## src/rtl/hazard_pkg.sv

```systemverilog
`default_nettype none
// ============================================================================
// Module   : hazard_pkg
// Brief    : Shared types and constants for the pipeline hazard controller.
// Revision : 1.0
// ============================================================================
package hazard_pkg;

    typedef enum logic [1:0] {
        RUN   = 2'd0,
        STALL = 2'd1,
        FLUSH = 2'd2
    } hz_state_t;

    localparam logic [1:0] FWD_REG = 2'b00;
    localparam logic [1:0] FWD_WB  = 2'b01;
    localparam logic [1:0] FWD_MEM = 2'b10;

    localparam logic [4:0] XZR = 5'd31;

endpackage
`default_nettype wire

```

## src/rtl/fwd_select.sv

```systemverilog
`default_nettype none
// ============================================================================
// Module   : fwd_select
// Brief    : Per-operand forwarding select; the MEM result is younger than WB.
// Revision : 1.0
// ============================================================================
module fwd_select
    import hazard_pkg::*;
(
    input  logic [4:0] src,
    input  logic       regwrite_mem,
    input  logic [4:0] target_mem,
    input  logic       regwrite_wb,
    input  logic [4:0] target_wb,
    output logic [1:0] fwd
);

    always_comb begin
        fwd = FWD_REG;
        if (regwrite_mem && (target_mem != XZR) && (target_mem == src)) begin
            fwd = FWD_MEM;
        end else if (regwrite_wb && (target_wb != XZR) && (target_wb == src)) begin
            fwd = FWD_WB;
        end
    end

endmodule
`default_nettype wire

```

## src/rtl/pipeline_hazard_ctrl.sv

```systemverilog
`default_nettype none
// ============================================================================
// Module   : pipeline_hazard_ctrl
// Brief    : Stall/flush/bubble control and EX forwarding for the 5-stage CPU.
// Revision : 1.0
// ============================================================================
module pipeline_hazard_ctrl
    import hazard_pkg::*;
#(
    parameter int MEM_LAT    = 1,
    parameter int BR_PENALTY = 1,
    parameter int CNT_W      = 32
) (
    input  logic             clk,
    input  logic             rst,
    input  logic [4:0]       Rn_ID,
    input  logic [4:0]       Rm_ID,
    input  logic             uses_rn_ID,
    input  logic             uses_rm_ID,
    input  logic             condBr_ID,
    input  logic [4:0]       rn_EX,
    input  logic [4:0]       rm_EX,
    input  logic             memRead_EX,
    input  logic             RegWrite_EX,
    input  logic             set_flags_EX,
    input  logic [4:0]       targetReg_EX,
    input  logic             RegWrite_MEM,
    input  logic [4:0]       targetReg_MEM,
    input  logic             RegWrite_WB,
    input  logic [4:0]       targetReg_WB,
    input  logic             branch_taken,
    output logic             pc_write_en,
    output logic             IF_ID_write_en,
    output logic             IF_ID_flush,
    output logic             ID_EX_bubble,
    output logic [1:0]       FWDA,
    output logic [1:0]       FWDB,
    output logic [CNT_W-1:0] stall_cnt,
    output logic [CNT_W-1:0] flush_cnt
);

    localparam logic [2:0]       c_mem_reload = 3'(MEM_LAT - 1);
    localparam logic [2:0]       c_br_reload  = 3'(BR_PENALTY - 1);
    localparam logic [CNT_W-1:0] c_cnt_max    = '1;

    hz_state_t        r_state;
    hz_state_t        w_state_nxt;
    logic [2:0]       r_cnt;
    logic [2:0]       w_cnt_nxt;
    logic             w_load_haz;
    logic             w_flag_haz;
    logic             w_pc_write_en;
    logic             w_if_id_write_en;
    logic             w_if_id_flush;
    logic             w_id_ex_bubble;
    logic [1:0]       w_fwd_a;
    logic [1:0]       w_fwd_b;
    logic [CNT_W-1:0] r_stall_cnt;
    logic [CNT_W-1:0] r_flush_cnt;

    assign w_load_haz = memRead_EX && RegWrite_EX && (targetReg_EX != XZR) &&
                        ((uses_rn_ID && (Rn_ID == targetReg_EX)) ||
                         (uses_rm_ID && (Rm_ID == targetReg_EX)));
    assign w_flag_haz = condBr_ID && set_flags_EX;

    always_ff @(posedge clk) begin
        if (rst) begin
            r_state <= RUN;
            r_cnt   <= 3'd0;
        end else begin
            r_state <= w_state_nxt;
            r_cnt   <= w_cnt_nxt;
        end
    end

    always_comb begin
        w_state_nxt      = r_state;
        w_cnt_nxt        = r_cnt;
        w_pc_write_en    = 1'b1;
        w_if_id_write_en = 1'b1;
        w_if_id_flush    = 1'b0;
        w_id_ex_bubble   = 1'b0;
        if (rst) begin
            w_state_nxt      = RUN;
            w_cnt_nxt        = 3'd0;
            w_pc_write_en    = 1'b0;
            w_if_id_write_en = 1'b0;
            w_if_id_flush    = 1'b1;
            w_id_ex_bubble   = 1'b1;
        end else if (branch_taken) begin
            // Taken branch wins from any state; the PC still loads the target.
            w_if_id_flush  = 1'b1;
            w_id_ex_bubble = 1'b1;
            if (BR_PENALTY > 1) begin
                w_state_nxt = FLUSH;
                w_cnt_nxt   = c_br_reload;
            end else begin
                w_state_nxt = RUN;
                w_cnt_nxt   = 3'd0;
            end
        end else begin
            case (r_state)
                STALL: begin
                    w_pc_write_en    = 1'b0;
                    w_if_id_write_en = 1'b0;
                    w_id_ex_bubble   = 1'b1;
                    w_cnt_nxt        = r_cnt - 3'd1;
                    if (r_cnt == 3'd1) w_state_nxt = RUN;
                end
                FLUSH: begin
                    // The ID instruction is wrong-path, so hazards on it are moot.
                    w_if_id_flush  = 1'b1;
                    w_id_ex_bubble = 1'b1;
                    w_cnt_nxt      = r_cnt - 3'd1;
                    if (r_cnt == 3'd1) w_state_nxt = RUN;
                end
                default: begin
                    if (w_load_haz || w_flag_haz) begin
                        w_pc_write_en    = 1'b0;
                        w_if_id_write_en = 1'b0;
                        w_id_ex_bubble   = 1'b1;
                    end
                    if (w_load_haz && (MEM_LAT > 1)) begin
                        w_state_nxt = STALL;
                        w_cnt_nxt   = c_mem_reload;
                    end
                end
            endcase
        end
    end

    always_ff @(posedge clk) begin
        if (rst) begin
            r_stall_cnt <= '0;
            r_flush_cnt <= '0;
        end else begin
            if (!w_pc_write_en && (r_stall_cnt != c_cnt_max)) begin
                r_stall_cnt <= r_stall_cnt + CNT_W'(1);
            end
            if (w_if_id_flush && (r_flush_cnt != c_cnt_max)) begin
                r_flush_cnt <= r_flush_cnt + CNT_W'(1);
            end
        end
    end

    fwd_select u_fwd_a (
        .src          (rn_EX),
        .regwrite_mem (RegWrite_MEM),
        .target_mem   (targetReg_MEM),
        .regwrite_wb  (RegWrite_WB),
        .target_wb    (targetReg_WB),
        .fwd          (w_fwd_a)
    );

    fwd_select u_fwd_b (
        .src          (rm_EX),
        .regwrite_mem (RegWrite_MEM),
        .target_mem   (targetReg_MEM),
        .regwrite_wb  (RegWrite_WB),
        .target_wb    (targetReg_WB),
        .fwd          (w_fwd_b)
    );

    assign pc_write_en    = w_pc_write_en;
    assign IF_ID_write_en = w_if_id_write_en;
    assign IF_ID_flush    = w_if_id_flush;
    assign ID_EX_bubble   = w_id_ex_bubble;
    assign FWDA           = rst ? FWD_REG : w_fwd_a;
    assign FWDB           = rst ? FWD_REG : w_fwd_b;
    assign stall_cnt      = r_stall_cnt;
    assign flush_cnt      = r_flush_cnt;

endmodule
`default_nettype wire
```

## config.mk

```make
export PLATFORM = ihp-sg13g2
export DESIGN_NAME = pipeline_hazard_ctrl
export DESIGN_NICKNAME = d
export VERILOG_FILES = /design/src/rtl/hazard_pkg.sv /design/src/rtl/fwd_select.sv /design/src/rtl/pipeline_hazard_ctrl.sv
export SDC_FILE = /design/constraint.sdc
export NUM_CORES = 1
export LEC_CHECK = 0
export BUFFER_PORTS_ARGS = -buffer_cell sg13g2_buf_4
export CORE_MARGIN = 22
export CORE_UTILIZATION = 55
export CTS_CLUSTER_DIAMETER = 30
export DETAILED_ROUTE_END_ITERATION = 10
export PLACE_DENSITY_LB_ADDON = 0.12
export SETUP_SLACK_MARGIN = 0.3
export SLEW_MARGIN = 20
export SYNTH_ARGS = -nofsm -noshare
export SYNTH_HDL_FRONTEND = slang
export SYNTH_SLANG_ARGS = --single-unit
```

## constraint.sdc

```tcl
create_clock -name clk -period 3.6 [get_ports clk]
set_input_delay 0.18 -clock clk [delete_from_list [all_inputs] [get_ports clk]]
set_output_delay 0.18 -clock clk [all_outputs]
set_load 0.02 [all_outputs]
```

Yosys cells after proc, flatten, opt, wreduce, memory -nomap -nowiden
Cells that the tools add are included.
Widths: inputs -> output; s select.
{"block": "word_totals", "regBits": 64, "wordCells": 46}
{"block": "classes", "addsub": 2, "n_eq_ne": 11, "n_mux": 14, "n_reduce_logical": 17}
{"op": "$add 32x1->32 const B", "count": 2}
{"op": "$ne 32x32->1 const B", "count": 2}
{"op": "$eq 5x5->1", "count": 6}
{"op": "$ne 5x5->1 const B", "count": 3}
{"op": "$logic_and 1x1->1", "count": 14}
{"op": "$mux 1", "count": 10}
{"op": "$mux 2", "count": 4}
{"op": "$logic_or 1x1->1", "count": 2}
{"op": "$logic_not 1->1", "count": 1}

Depth between registers and ports, before layout
Gate-level depths: netlist (run 1).
{"block": "logic_depth", "ltp_word": 10, "depth_mapped": 10, "depth_no_buf": 6}

Modules after synthesis
Synthesis (run 1) repeated with hierarchy kept, for this count alone.
{"block": "unflattened", "hier_cells": 471, "area_unflattened_um2": 7384.6}
{"module": "pipeline_hazard_ctrl", "n_inst": 1, "cells_each": 427, "area_each_um2": 6858.4, "seq_area_each_um2": 3135.3}
{"module": "fwd_select", "n_inst": 2, "cells_each": 22, "area_each_um2": 263.1, "seq_area_each_um2": 0.0}

Worst setup path before layout (run 1)
No wires, ideal clock.
{"block": "synth_timing", "path_type": "reg-to-reg", "from": "register r_stall_cnt[14], in the netlist stall_cnt[14]", "to": "register r_stall_cnt[20], in the netlist stall_cnt[20]", "arrival_ns": 1.449, "slack_ns": 2.021, "path_stages_with_launch": 9, "n_path_buf": 2, "path_cell_list": "dfrbpq_1 nand4_1 or3_2 nor4_2 or4_1 buf_8 buf_16 nand3b_1 a21oi_2"}
{"block": "synth_via", "elab_chain_len": 2}
{"element": "start, declared", "line": "pipeline_hazard_ctrl.sv:58", "text": "logic [CNT_W-1:0] r_stall_cnt;"}
{"element": "start signal, assigned", "line": "pipeline_hazard_ctrl.sv:138", "text": "r_stall_cnt <= r_stall_cnt + CNT_W'(1);"}
{"element": "branches (longest 2 deep; another with $add 32x1->32)"}
Several ways; the timed one is not identified.
A chain may end at the register's enable or synchronous reset.

Final worst setup path (run 1)
{"block": "layout_timing", "from": "register r_stall_cnt[14], in the netlist stall_cnt[14]", "to": "register r_stall_cnt[12], in the netlist stall_cnt[12]"}
{"block": "layout_via", "elab_chain_len": 2}
{"element": "$ne 32x32->1", "line": "pipeline_hazard_ctrl.sv:137", "text": "if (!w_pc_write_en && (r_stall_cnt != c_cnt_max)) begin"}
{"element": "$logic_and 1x1->1", "line": "pipeline_hazard_ctrl.sv:137"}
Every way passes these cells.

==> results.ini, run 1 <==
[grt]
grt_pass1_vias = 3775
gr-total-overflow = 0
grt_max_degree = 17
grt_pass1_wl_um = 24700
antenna_found_initial = 0
groute.usage.overall_pct = 8.35

[place]
portBuffers = 117
globalplace.congestion = 0.604
hpwlAfterDp_um = 12600

[status]
violations = fanout limit
status = complete, but fails checks

[die]
dieWidth_um = 160
io_pins = 118
core_um2 = 13100
dieArea_um2 = 25500
die_y_um = 160
tap_cells = 0
start_util_pct = 56.4
fp-row-count = 30

[worst_setup_path]
reg2reg_slack_ns = 1.80
startpoint = stall_cnt[14]
worst_path_max_delay_cell = nand4_1
critPathBufInv = 2
critPathKind = reg -> reg
required_ns = 3.81
start_kind = register
crit_arrival_ns = 2.01
r2r-start = stall_cnt[14]
critPathMaxFanout = 8
critPathMaxStageDelay_ns = 0.28
critical_path.cell_chain = nand4_1 > or3_2 > nor4_2 > or4_1 > buf_1 > buf_1 > or3_2 > a21oi_2
crit_family = simple AND/OR/NAND/NOR gates
cp-end-kind = register

[sta]
worst_slew_pin_slew_ns = 0.540
setup_viol = 0
holdWs_ns = 0.114
finClkSkew_ns = 0.00666
fin_setup_tns_ns = 0
period_share_pct = 50.1
period_needed_ns = 1.80
slew_viol_final = 0
drv_fanout = 1
rsz0062_at_grt = no
relSlewSlack_pct = 78.5
hold_violations = 0
fmax_mhz = 554

[synthesis]
yosys.area_share.simple_pct = 31.2
synth_compound_area_share_pct = 4.76
ys_seq_area_share_pct = 42.6
netlist_instances = 465
synth_area_um2 = 7360
synth-seq-cells = 64
yosysWarningCount = 1
synth.avg_cell_area_um2 = 15.8
synth_comb_area_leader = simple AND/OR/NAND/NOR gates
synthMuxAreaShare_pct = 2.22
ys_types = 36
synth-xor-area-share_pct = 13.4

[detailed_routing]
wl_per_cell_um = 23.6
drc = 0
drtIter0Drc = 167
totalWireLength_um = 15400
vias_per_cell = 5.71
postRouteAntennaNets = 0
drt_pass1_iterations = 4
vias = 3723

[clock_network]
clockRootBuffer = buf_4
cts_tree = built
clkTransAtPathRegs_ns = 0.03
cts.repair.resized = 0
clk_latency_ns = 0.33
htree_levels = 4
numCtsBuffers = 17
cts_hold_buf = 0
cts_sinks = 64
clockBufferDepth = 2
postCtsSetupBuffers = 0

[layout]
area_growth_pct = 32.4
layout-drive-gt1-share_pct = 22.7
layout_common_cells = buf_4, dfrbpq_1, tiehi
antenna_cells = 0
n_fill_cell = 596
multi_input_area_um2 = 3800
nets = 700
ff_latch_area_um2 = 3140
mostFrequentLayoutCell = buf_4

[pwr]
seqPwrFrac_pct = 60.9
p_int_mw = 1.35
pwr-share-comb_pct = 6.3
switchingPower_mw = 0.241
powerDensity_nw_per_um2 = 163
netSwitchingFraction_pct = 15.2
power.share.clock_pct = 32.8
peakVddDrop_mv = 2.04
leakagePower_nw = 271

[hold_path]
hold_start = branch_taken
min_path_type = in -> reg

[run]
cap_viol_max_count = 0

==> cells in the mapped netlist, drive strengths merged <==
cell type / instances / area share (%)
nor3: 20 / 2.6
and2: 13 / 1.6
nor2: 56 / 5.5
mux2: 9 / 2.2
xor2: 34 / 6.7
buf: 32 / 4.4
dfrbpq: 64 / 43
nand3: 23 / 2.8
and3: 8 / 1.4
a22oi: 1 / 0.15
a21o: 2 / 0.34
nand2: 25 / 2.5
nor2b: 10 / 1.2
tiehi: 1 / 0.099
nor4: 26 / 4.0
inv: 18 / 1.3
a21oi: 16 / 2.3
and4: 9 / 1.8
xnor2: 34 / 6.7
or3: 12 / 2.2
a221oi: 1 / 0.20
nand4: 27 / 4.0
or2: 3 / 0.39
or4: 3 / 0.59
nand2b: 1 / 0.12
o21ai: 14 / 1.7
nand3b: 3 / 0.52
==> area by class of cell <==
class,count,area share [%]
multi-input combinational,350,39.0
sequential,64,32.2
timing repair buffer,139,19.1
tie,64,4.77
clock buffer,17,4.02
inverter,18,1.01
==> path summary, 6_finish.rpt <==
path                                       to  depth (start not counted)
worst max-delay path            stall_cnt[12]                          8
worst min-delay path             flush_cnt[0]                          4
worst max register to register  stall_cnt[12]                          8
worst min register to register  flush_cnt[12]                          2
==> through the flow <==
step | setup slack (ns) | area [um2] | utilization, % | total power, mW | instances
after floorplan | 2.02 | 7820 | - | 1.03 | 528
after global placement | 1.81 | 9350 | 71.6 | 1.07 | 635
after detailed placement | 1.75 | 9350 | 71.6 | 1.07 | 635
after CTS | 1.84 | 9750 | 74.6 | 1.60 | 652
after global routing | 1.67 | 9750 | 74.6 | 1.64 | 652
final | 1.80 | 9750 | 74.6 | 1.59 | 652
==> per-layer routing <==
layer   up-vias  GRT usage, %  wire length [um]
Metal1     1976             -                 -
Metal2     1651          21.5              7950
Metal3       96          12.9              6950
Metal4        0             0               492
Metal5        -             0                 0
==> power by group through the flow <==
| stage | registers (mW) | clock network (mW) | logic [mW] |
|---|---|---|---|
| final | 0.968 | 0.522 | 0.0994 |
| after floorplan | 0.978 | 0 | 0.0480 |
| after CTS | 0.968 | 0.535 | 0.0979 |
| after global placement | 0.977 | 0 | 0.0950 |
| after detailed placement | 0.977 | 0 | 0.0975 |
| after global routing | 0.967 | 0.564 | 0.108 |
==> state kept, by name, indices dropped and copies added, names as in the netlist <==
name	count
stall_cnt	32
flush_cnt	32
==> cells by family after synthesis <==
kind of cell	count (synthesis)
buffers and inverters	50
XOR/XNOR	68
AO/OA/AOI/OAI	34
multiplexers	9
AND/OR/NAND/NOR	239
other	1
flip-flops	64
==> worst min-delay path: stages <==
cell	delay (ns)
buf_4	0.07
nand2_1	0.04
xor2_1	0.07
nor2_1	0.03
Note: power is estimated with default switching activity, not from simulation.
==> run 2, diff against run 1 <==
==> constraint.sdc (replaced) <==
create_clock -name clk -period 1.85 [get_ports clk]
set_input_delay 0.0925 -clock clk [delete_from_list [all_inputs] [get_ports clk]]
set_output_delay 0.0925 -clock clk [all_outputs]
set_load 0.02 [all_outputs]
==> results.ini, run 2 (synthesis gave the netlist of run 1 again) <==
[hold_path]
holdPathEnd = stall_cnt[29]
min_path_type = in -> reg
hold_start = rst
hold_path_depth = 3

[die]
dieWidth_um = 160
fp-row-count = 30
io_pins = 118
tap_cells = 0
dieArea_um2 = 25500
die_y_um = 160
core_um2 = 13100
start_util_pct = 56.4

[status]
status = complete, but fails checks
violations = fanout limit

[sta]
fin_ws_ns = 0.356
period_needed_ns = 1.49
finClkSkew_ns = 0.00932
period_share_pct = 80.8
drv_fanout = 1
hold_violations = 0
slew_viol_final = 0
worst_slew_pin_slew_ns = 0.297
fin_setup_tns_ns = 0
relSlewSlack_pct = 88.2
setup_viol = 0
fmax_mhz = 669
rsz0062_at_grt = yes

[clock_network]
clockBufferDepth = 2
htree_levels = 4
cts_tree = built
clkTransAtPathRegs_ns = 0.03
clockRootBuffer = buf_4
numCtsBuffers = 17
cts_sinks = 64
cts_hold_buf = 0
clk_latency_ns = 0.33

[pwr]
powerDensity_nw_per_um2 = 317
p_int_mw = 2.71
peakVddDrop_mv = 6.70
power.share.clock_pct = 35.5
seqPwrFrac_pct = 58.5
netSwitchingFraction_pct = 15.9
switchingPower_mw = 0.511
leakagePower_nw = 257
pwr-share-comb_pct = 6.0

[worst_setup_path]
required_ns = 2.06
crit_arrival_ns = 1.71
critPathKind = reg -> reg
cp-end-kind = register
r2r-start = stall_cnt[1]
r2r-end = stall_cnt[19]
reg2reg_slack_ns = 0.36
start_kind = register
critPathMaxFanout = 6
r2r_cells = 7

[detailed_routing]
top_layer_used = Metal5
totalWireLength_um = 16100
vias = 3878
vias_per_cell = 5.59
wl_metal2_um = 8490
postRouteAntennaNets = 0
metal3_length_um = 7090
drt_pass1_iterations = 5
drc = 0
wl_per_cell_um = 23.2
dr_wl_metal4_um = 517
drtIter0Drc = 175

[layout]
nets = 728
antenna_cells = 0
area_growth_pct = 37.9
fin_area_um2 = 10200
stdcell_count = 694
layout-drive-gt1-share_pct = 25.4
mostFrequentLayoutCell = buf_4
fin_util_pct = 77.7
n_fill_cell = 553
layout_common_cells = buf_4, tiehi, buf_1

[grt]
gr-total-overflow = 0
antenna_found_initial = 0
grt_pass1_wl_um = 24900
grt_pass1_vias = 3784
grt_max_degree = 17
groute.usage.overall_pct = 8.47

[place]
hpwlAfterDp_um = 12600
placed_area_um2 = 9390
dp_slack_ns = 0.199
globalplace.congestion = 0.594
dpl.cell_count = 640
portBuffers = 117

[run]
cap_viol_max_count = 0

-- run 2: cell types whose count changed in the layout (fill, tap and decap cells not counted), moves of 5 or more --
cell      before  now
dfrbpq_2       0   12
buf_1         22   58
dfrbpq_1      64   52
buf_2          0    5
-- run 2: area by class of cell --
| type | instances | area [um2] | share of cell area, % |
|---|---|---|---|
| multi-input combinational | 350 | 3850 | 38.0 |
| sequential | 64 | 3160 | 31.1 |
| tie | 64 | 464 | 4.57 |
| clock buffer | 31 | 494 | 4.86 |
| inverter | 18 | 98.0 | 0.965 |
| timing repair buffer | 167 | 2090 | 20.6 |
-- run 2: critical path, stage by stage, from the launching register on --
cell and delay (ns):
dfrbpq_2 0.22, and4_2 0.20, nand4_1 0.14, buf_1 0.11, or4_1 0.28, buf_1 0.11, nor3_1 0.12, mux2_1 0.19
-- run 2: how the worst max path moves through the flow --
stage | cells after the start | endpoint | slack [ns] | startpoint
global route | 7 | flush_cnt[25] | 0.24 | flush_cnt[2]
finish | 7 | stall_cnt[19] | 0.36 | stall_cnt[1]
global placement | 9 | stall_cnt[29] | 0.27 | targetReg_EX[2]
floorplan | 8 | stall_cnt[20] | 0.30 | stall_cnt[14]
detailed placement | 9 | stall_cnt[29] | 0.20 | targetReg_EX[3]
CTS | 8 | stall_cnt[10] | 0.30 | stall_cnt[2]
-- run 2: layer usage --
layer   GRT usage, %  vias to the layer above
Metal4             0                        2
Metal5             0                        -
Metal3          13.0                      103
Metal1             -                     2049
Metal2          21.9                     1724
-- run 2: timing repair --
| action | in CTS | in global routing |
|---|---|---|
| resized for setup | 1 | 25 |
| setup buffers | 2 | 21 |
| pin swaps | 1 | 8 |
| endpoints found under the setup margin | 10 | 39 |
-- run 2: metrics by stage --
stage               total power, mW  hold slack [ns]
finish                         3.22           0.0644
global route                   3.32           0.0425
CTS                            3.23           0.0566
detailed placement             2.09            0.320
global placement               2.09            0.324
floorplan                      2.00            0.288
-- run 2: power by group through the flow --
stage / Clock (mW) / Sequential (mW) / Combinational [mW]
finish: 1.14 / 1.88 / 0.195
global placement: 0 / 1.90 / 0.185
detailed placement: 0 / 1.90 / 0.190
global route: 1.22 / 1.88 / 0.213
floorplan: 0 / 1.90 / 0.0933
CTS: 1.16 / 1.88 / 0.191
==> run 3, diff against run 2 <==
--- a/config.mk
+++ b/config.mk
@@ -5,9 +5,10 @@
 export SDC_FILE = /design/constraint.sdc
 export NUM_CORES = 1
 export LEC_CHECK = 0
+export ABC_AREA = 1
 export BUFFER_PORTS_ARGS = -buffer_cell sg13g2_buf_4
 export CORE_MARGIN = 22
-export CORE_UTILIZATION = 55
+export CORE_UTILIZATION = 49
 export CTS_CLUSTER_DIAMETER = 30
 export DETAILED_ROUTE_END_ITERATION = 10
 export PLACE_DENSITY_LB_ADDON = 0.12
==> constraint.sdc (replaced) <==
create_clock -name clk -period 1.3 [get_ports clk]
set_input_delay 0.065 -clock clk [delete_from_list [all_inputs] [get_ports clk]]
set_output_delay 0.065 -clock clk [all_outputs]
set_load 0.02 [all_outputs]
==> results.ini, run 3 <==
[status]
status = complete, but fails checks
violations = fanout limit, setup timing

[die]
core_um2 = 13900
io_pins = 118
dieWidth_um = 164
die_y_um = 164
dieArea_um2 = 26800
start_util_pct = 50.2
fp-row-count = 31
tap_cells = 0

[detailed_routing]
dr_wl_metal4_um = 6320
wl_metal2_um = 14800
drc = 0
vias_per_cell = 6.26
postRouteAntennaNets = 0
vias = 6339
totalWireLength_um = 32600
drtIter0Drc = 715
wl_per_cell_um = 32.2
metal3_length_um = 11500
drt_pass1_iterations = 5

[place]
placed_area_um2 = 10100
globalplace.congestion = 0.586
portBuffers = 117
hpwlAfterDp_um = 14300

[clock_network]
numCtsBuffers = 17
clockBufferDepth = 2
clkTransAtPathRegs_ns = 0.04
cts_sinks = 64
clockRootBuffer = buf_4
cts_tree = built
htree_levels = 4
clk_latency_ns = 0.34

[worst_setup_path]
reg2reg_slack_ns = -1.59
path_depth = 20
critPathMaxStageDelay_ns = 0.20
startpoint = flush_cnt[3]
critPathKind = reg -> reg
crit_family = simple AND/OR/NAND/NOR gates
r2r-end = flush_cnt[26]
critical_path.cell_chain = inv_1 > nor3_2 > buf_1 > nand4_1 > nor3_2 > nand4_1 > buf_1 > nor3_2 > nand4_1 > nor3_2 > nand4_1 > buf_2 > nor3_2 > nand3_1 > buf_4 > nand2_2 > buf_8 > nor2b_1 > nor2b_1 > nor2_1
r2r_cells = 20
critPathMaxFanout = 6
critPathBufInv = 6
crit_path_end = flush_cnt[26]
start_kind = register
r2r-start = flush_cnt[3]
required_ns = 1.51
cp-end-kind = register
path_common_cell = nor3_2
crit_arrival_ns = 3.11
worst_path_max_delay_cell = dfrbpq_2

[layout]
nets = 1046
antenna_cells = 0
layout-drive-gt1-share_pct = 35.4
mostFrequentLayoutCell = buf_1
fin_area_um2 = 13000
layout_common_cells = buf_1, buf_4, tiehi
fin_util_pct = 92.8
n_fill_cell = 294
area_growth_pct = 84.9

[sta]
relSlewSlack_pct = 87.9
hold_violations = 0
rsz0062_at_grt = yes
fmax_mhz = 345
drv_fanout = 1
worst_slew_pin_slew_ns = 0.304
fin_setup_tns_ns = -84.40
setup_viol = 65
slew_viol_final = 0
fin_ws_ns = -1.59
period_needed_ns = 2.89
finClkSkew_ns = 0.00908
period_share_pct = 223

[synthesis]
synth_area_um2 = 7010
ys_seq_area_share_pct = 44.8
synth.area.top_cells = dfrbpq_1, nand2_1, nor2_1
synth_ff_type = dfrbpq_1
synth.most_common_cell = nand2_1
yosysWarningCount = 1
synth_common_cells = nand2_1, nor2_1, dfrbpq_1, inv_1, nand3_1
netlist_instances = 510
netlist.area_leader.share_pct = 44.8
synth-seq-cells = 64
synth_top_area_cell = dfrbpq_1
ys_types = 27
synth.avg_cell_area_um2 = 13.7

[grt]
grt_pass1_vias = 5180
antenna_found_initial = 0
grt_pass1_wl_um = 35600
gr-total-overflow = 0
groute.usage.overall_pct = 11.9
grt_max_degree = 17

[hold_path]
min_path_type = in -> reg

[pwr]
leakagePower_nw = 217
powerDensity_nw_per_um2 = 392
peakVddDrop_mv = 19.0

[run]
cap_viol_max_count = 0

## run 3: where the power goes
part / internal, mW / switching [mW]
Combinational: 0.265 / 0.316
Sequential: 2.70 / 0.0143
Clock: 1.06 / 0.731
## run 3: worst min path at each step
stage,from,endpoint,slack [ns],cells after the start
2_1_floorplan,branch_taken,flush_cnt[31],0.18,2
3_3_place_gp,rst,stall_cnt[31],0.22,2
3_5_place_dp,rst,stall_cnt[29],0.23,2
4_1_cts,rst,flush_cnt[19],0.09,3
5_1_grt,rst,stall_cnt[13],0.08,3
6_report,rst,stall_cnt[13],0.08,3
## run 3: through the flow
step	cells	power, mW	hold slack, ns	setup slack (ns)
CTS	967	4.86	0.0878	-0.897
floorplan	573	2.94	0.179	-0.913
global route	1013	5.17	0.0759	-1.63
detailed placement	810	3.15	0.234	-0.922
global placement	810	3.14	0.223	-0.788
finish	1013	5.08	0.0819	-1.59
## run 3: layout make-up
| type | count | area (um2) | share of cell area, % |
|---|---|---|---|
| clock buffers | 32 | 501 | 3.87 |
| inverters | 55 | 325 | 2.51 |
| multi-input cells | 373 | 3970 | 30.6 |
| flip-flops and latches | 64 | 3150 | 24.3 |
| tie cells | 64 | 464 | 3.59 |
| repair buffers | 425 | 4550 | 35.1 |
## run 3: per-layer routing
metal | share of wire, % | vias up | global-route usage [%]
Metal2 | 45 | 2920 | 32.3
Metal3 | 35 | 747 | 15.2
Metal4 | 19 | 30 | 2.64
Metal1 | - | 2642 | -
Metal5 | 0.21 | - | 0
## run 3: worst reg2reg max path, stage by stage (launching register included)
cell      delay, ns
dfrbpq_2       0.20
inv_1          0.07
nor3_2         0.11
buf_1          0.09
nand4_1        0.18
nor3_2         0.14
nand4_1        0.16
buf_1          0.11
nor3_2         0.08
nand4_1        0.20
nor3_2         0.19
nand4_1        0.20
buf_2          0.14
nor3_2         0.13
nand3_1        0.17
buf_4          0.14
nand2_2        0.09
buf_8          0.12
nor2b_1        0.04
nor2b_1        0.11
nor2_1         0.09
## run 3: cell families after synthesis
logic type	count (synthesis)	share of synthesized area, %
compound gates	43	5.78
xor+xnor	32	6.63
other cells	1	0.104
flops	64	44.8
simple gates	298	35.7
buf+inv	72	6.99
## run 3: what timing repair did
action,4_1_cts,5_1_grt
endpoints found under the hold margin,3,0
pin swaps,17,48
endpoints found under the setup margin,66,69
setup buffers,123,46
gates resized for setup,72,137
hold buffers,2,0
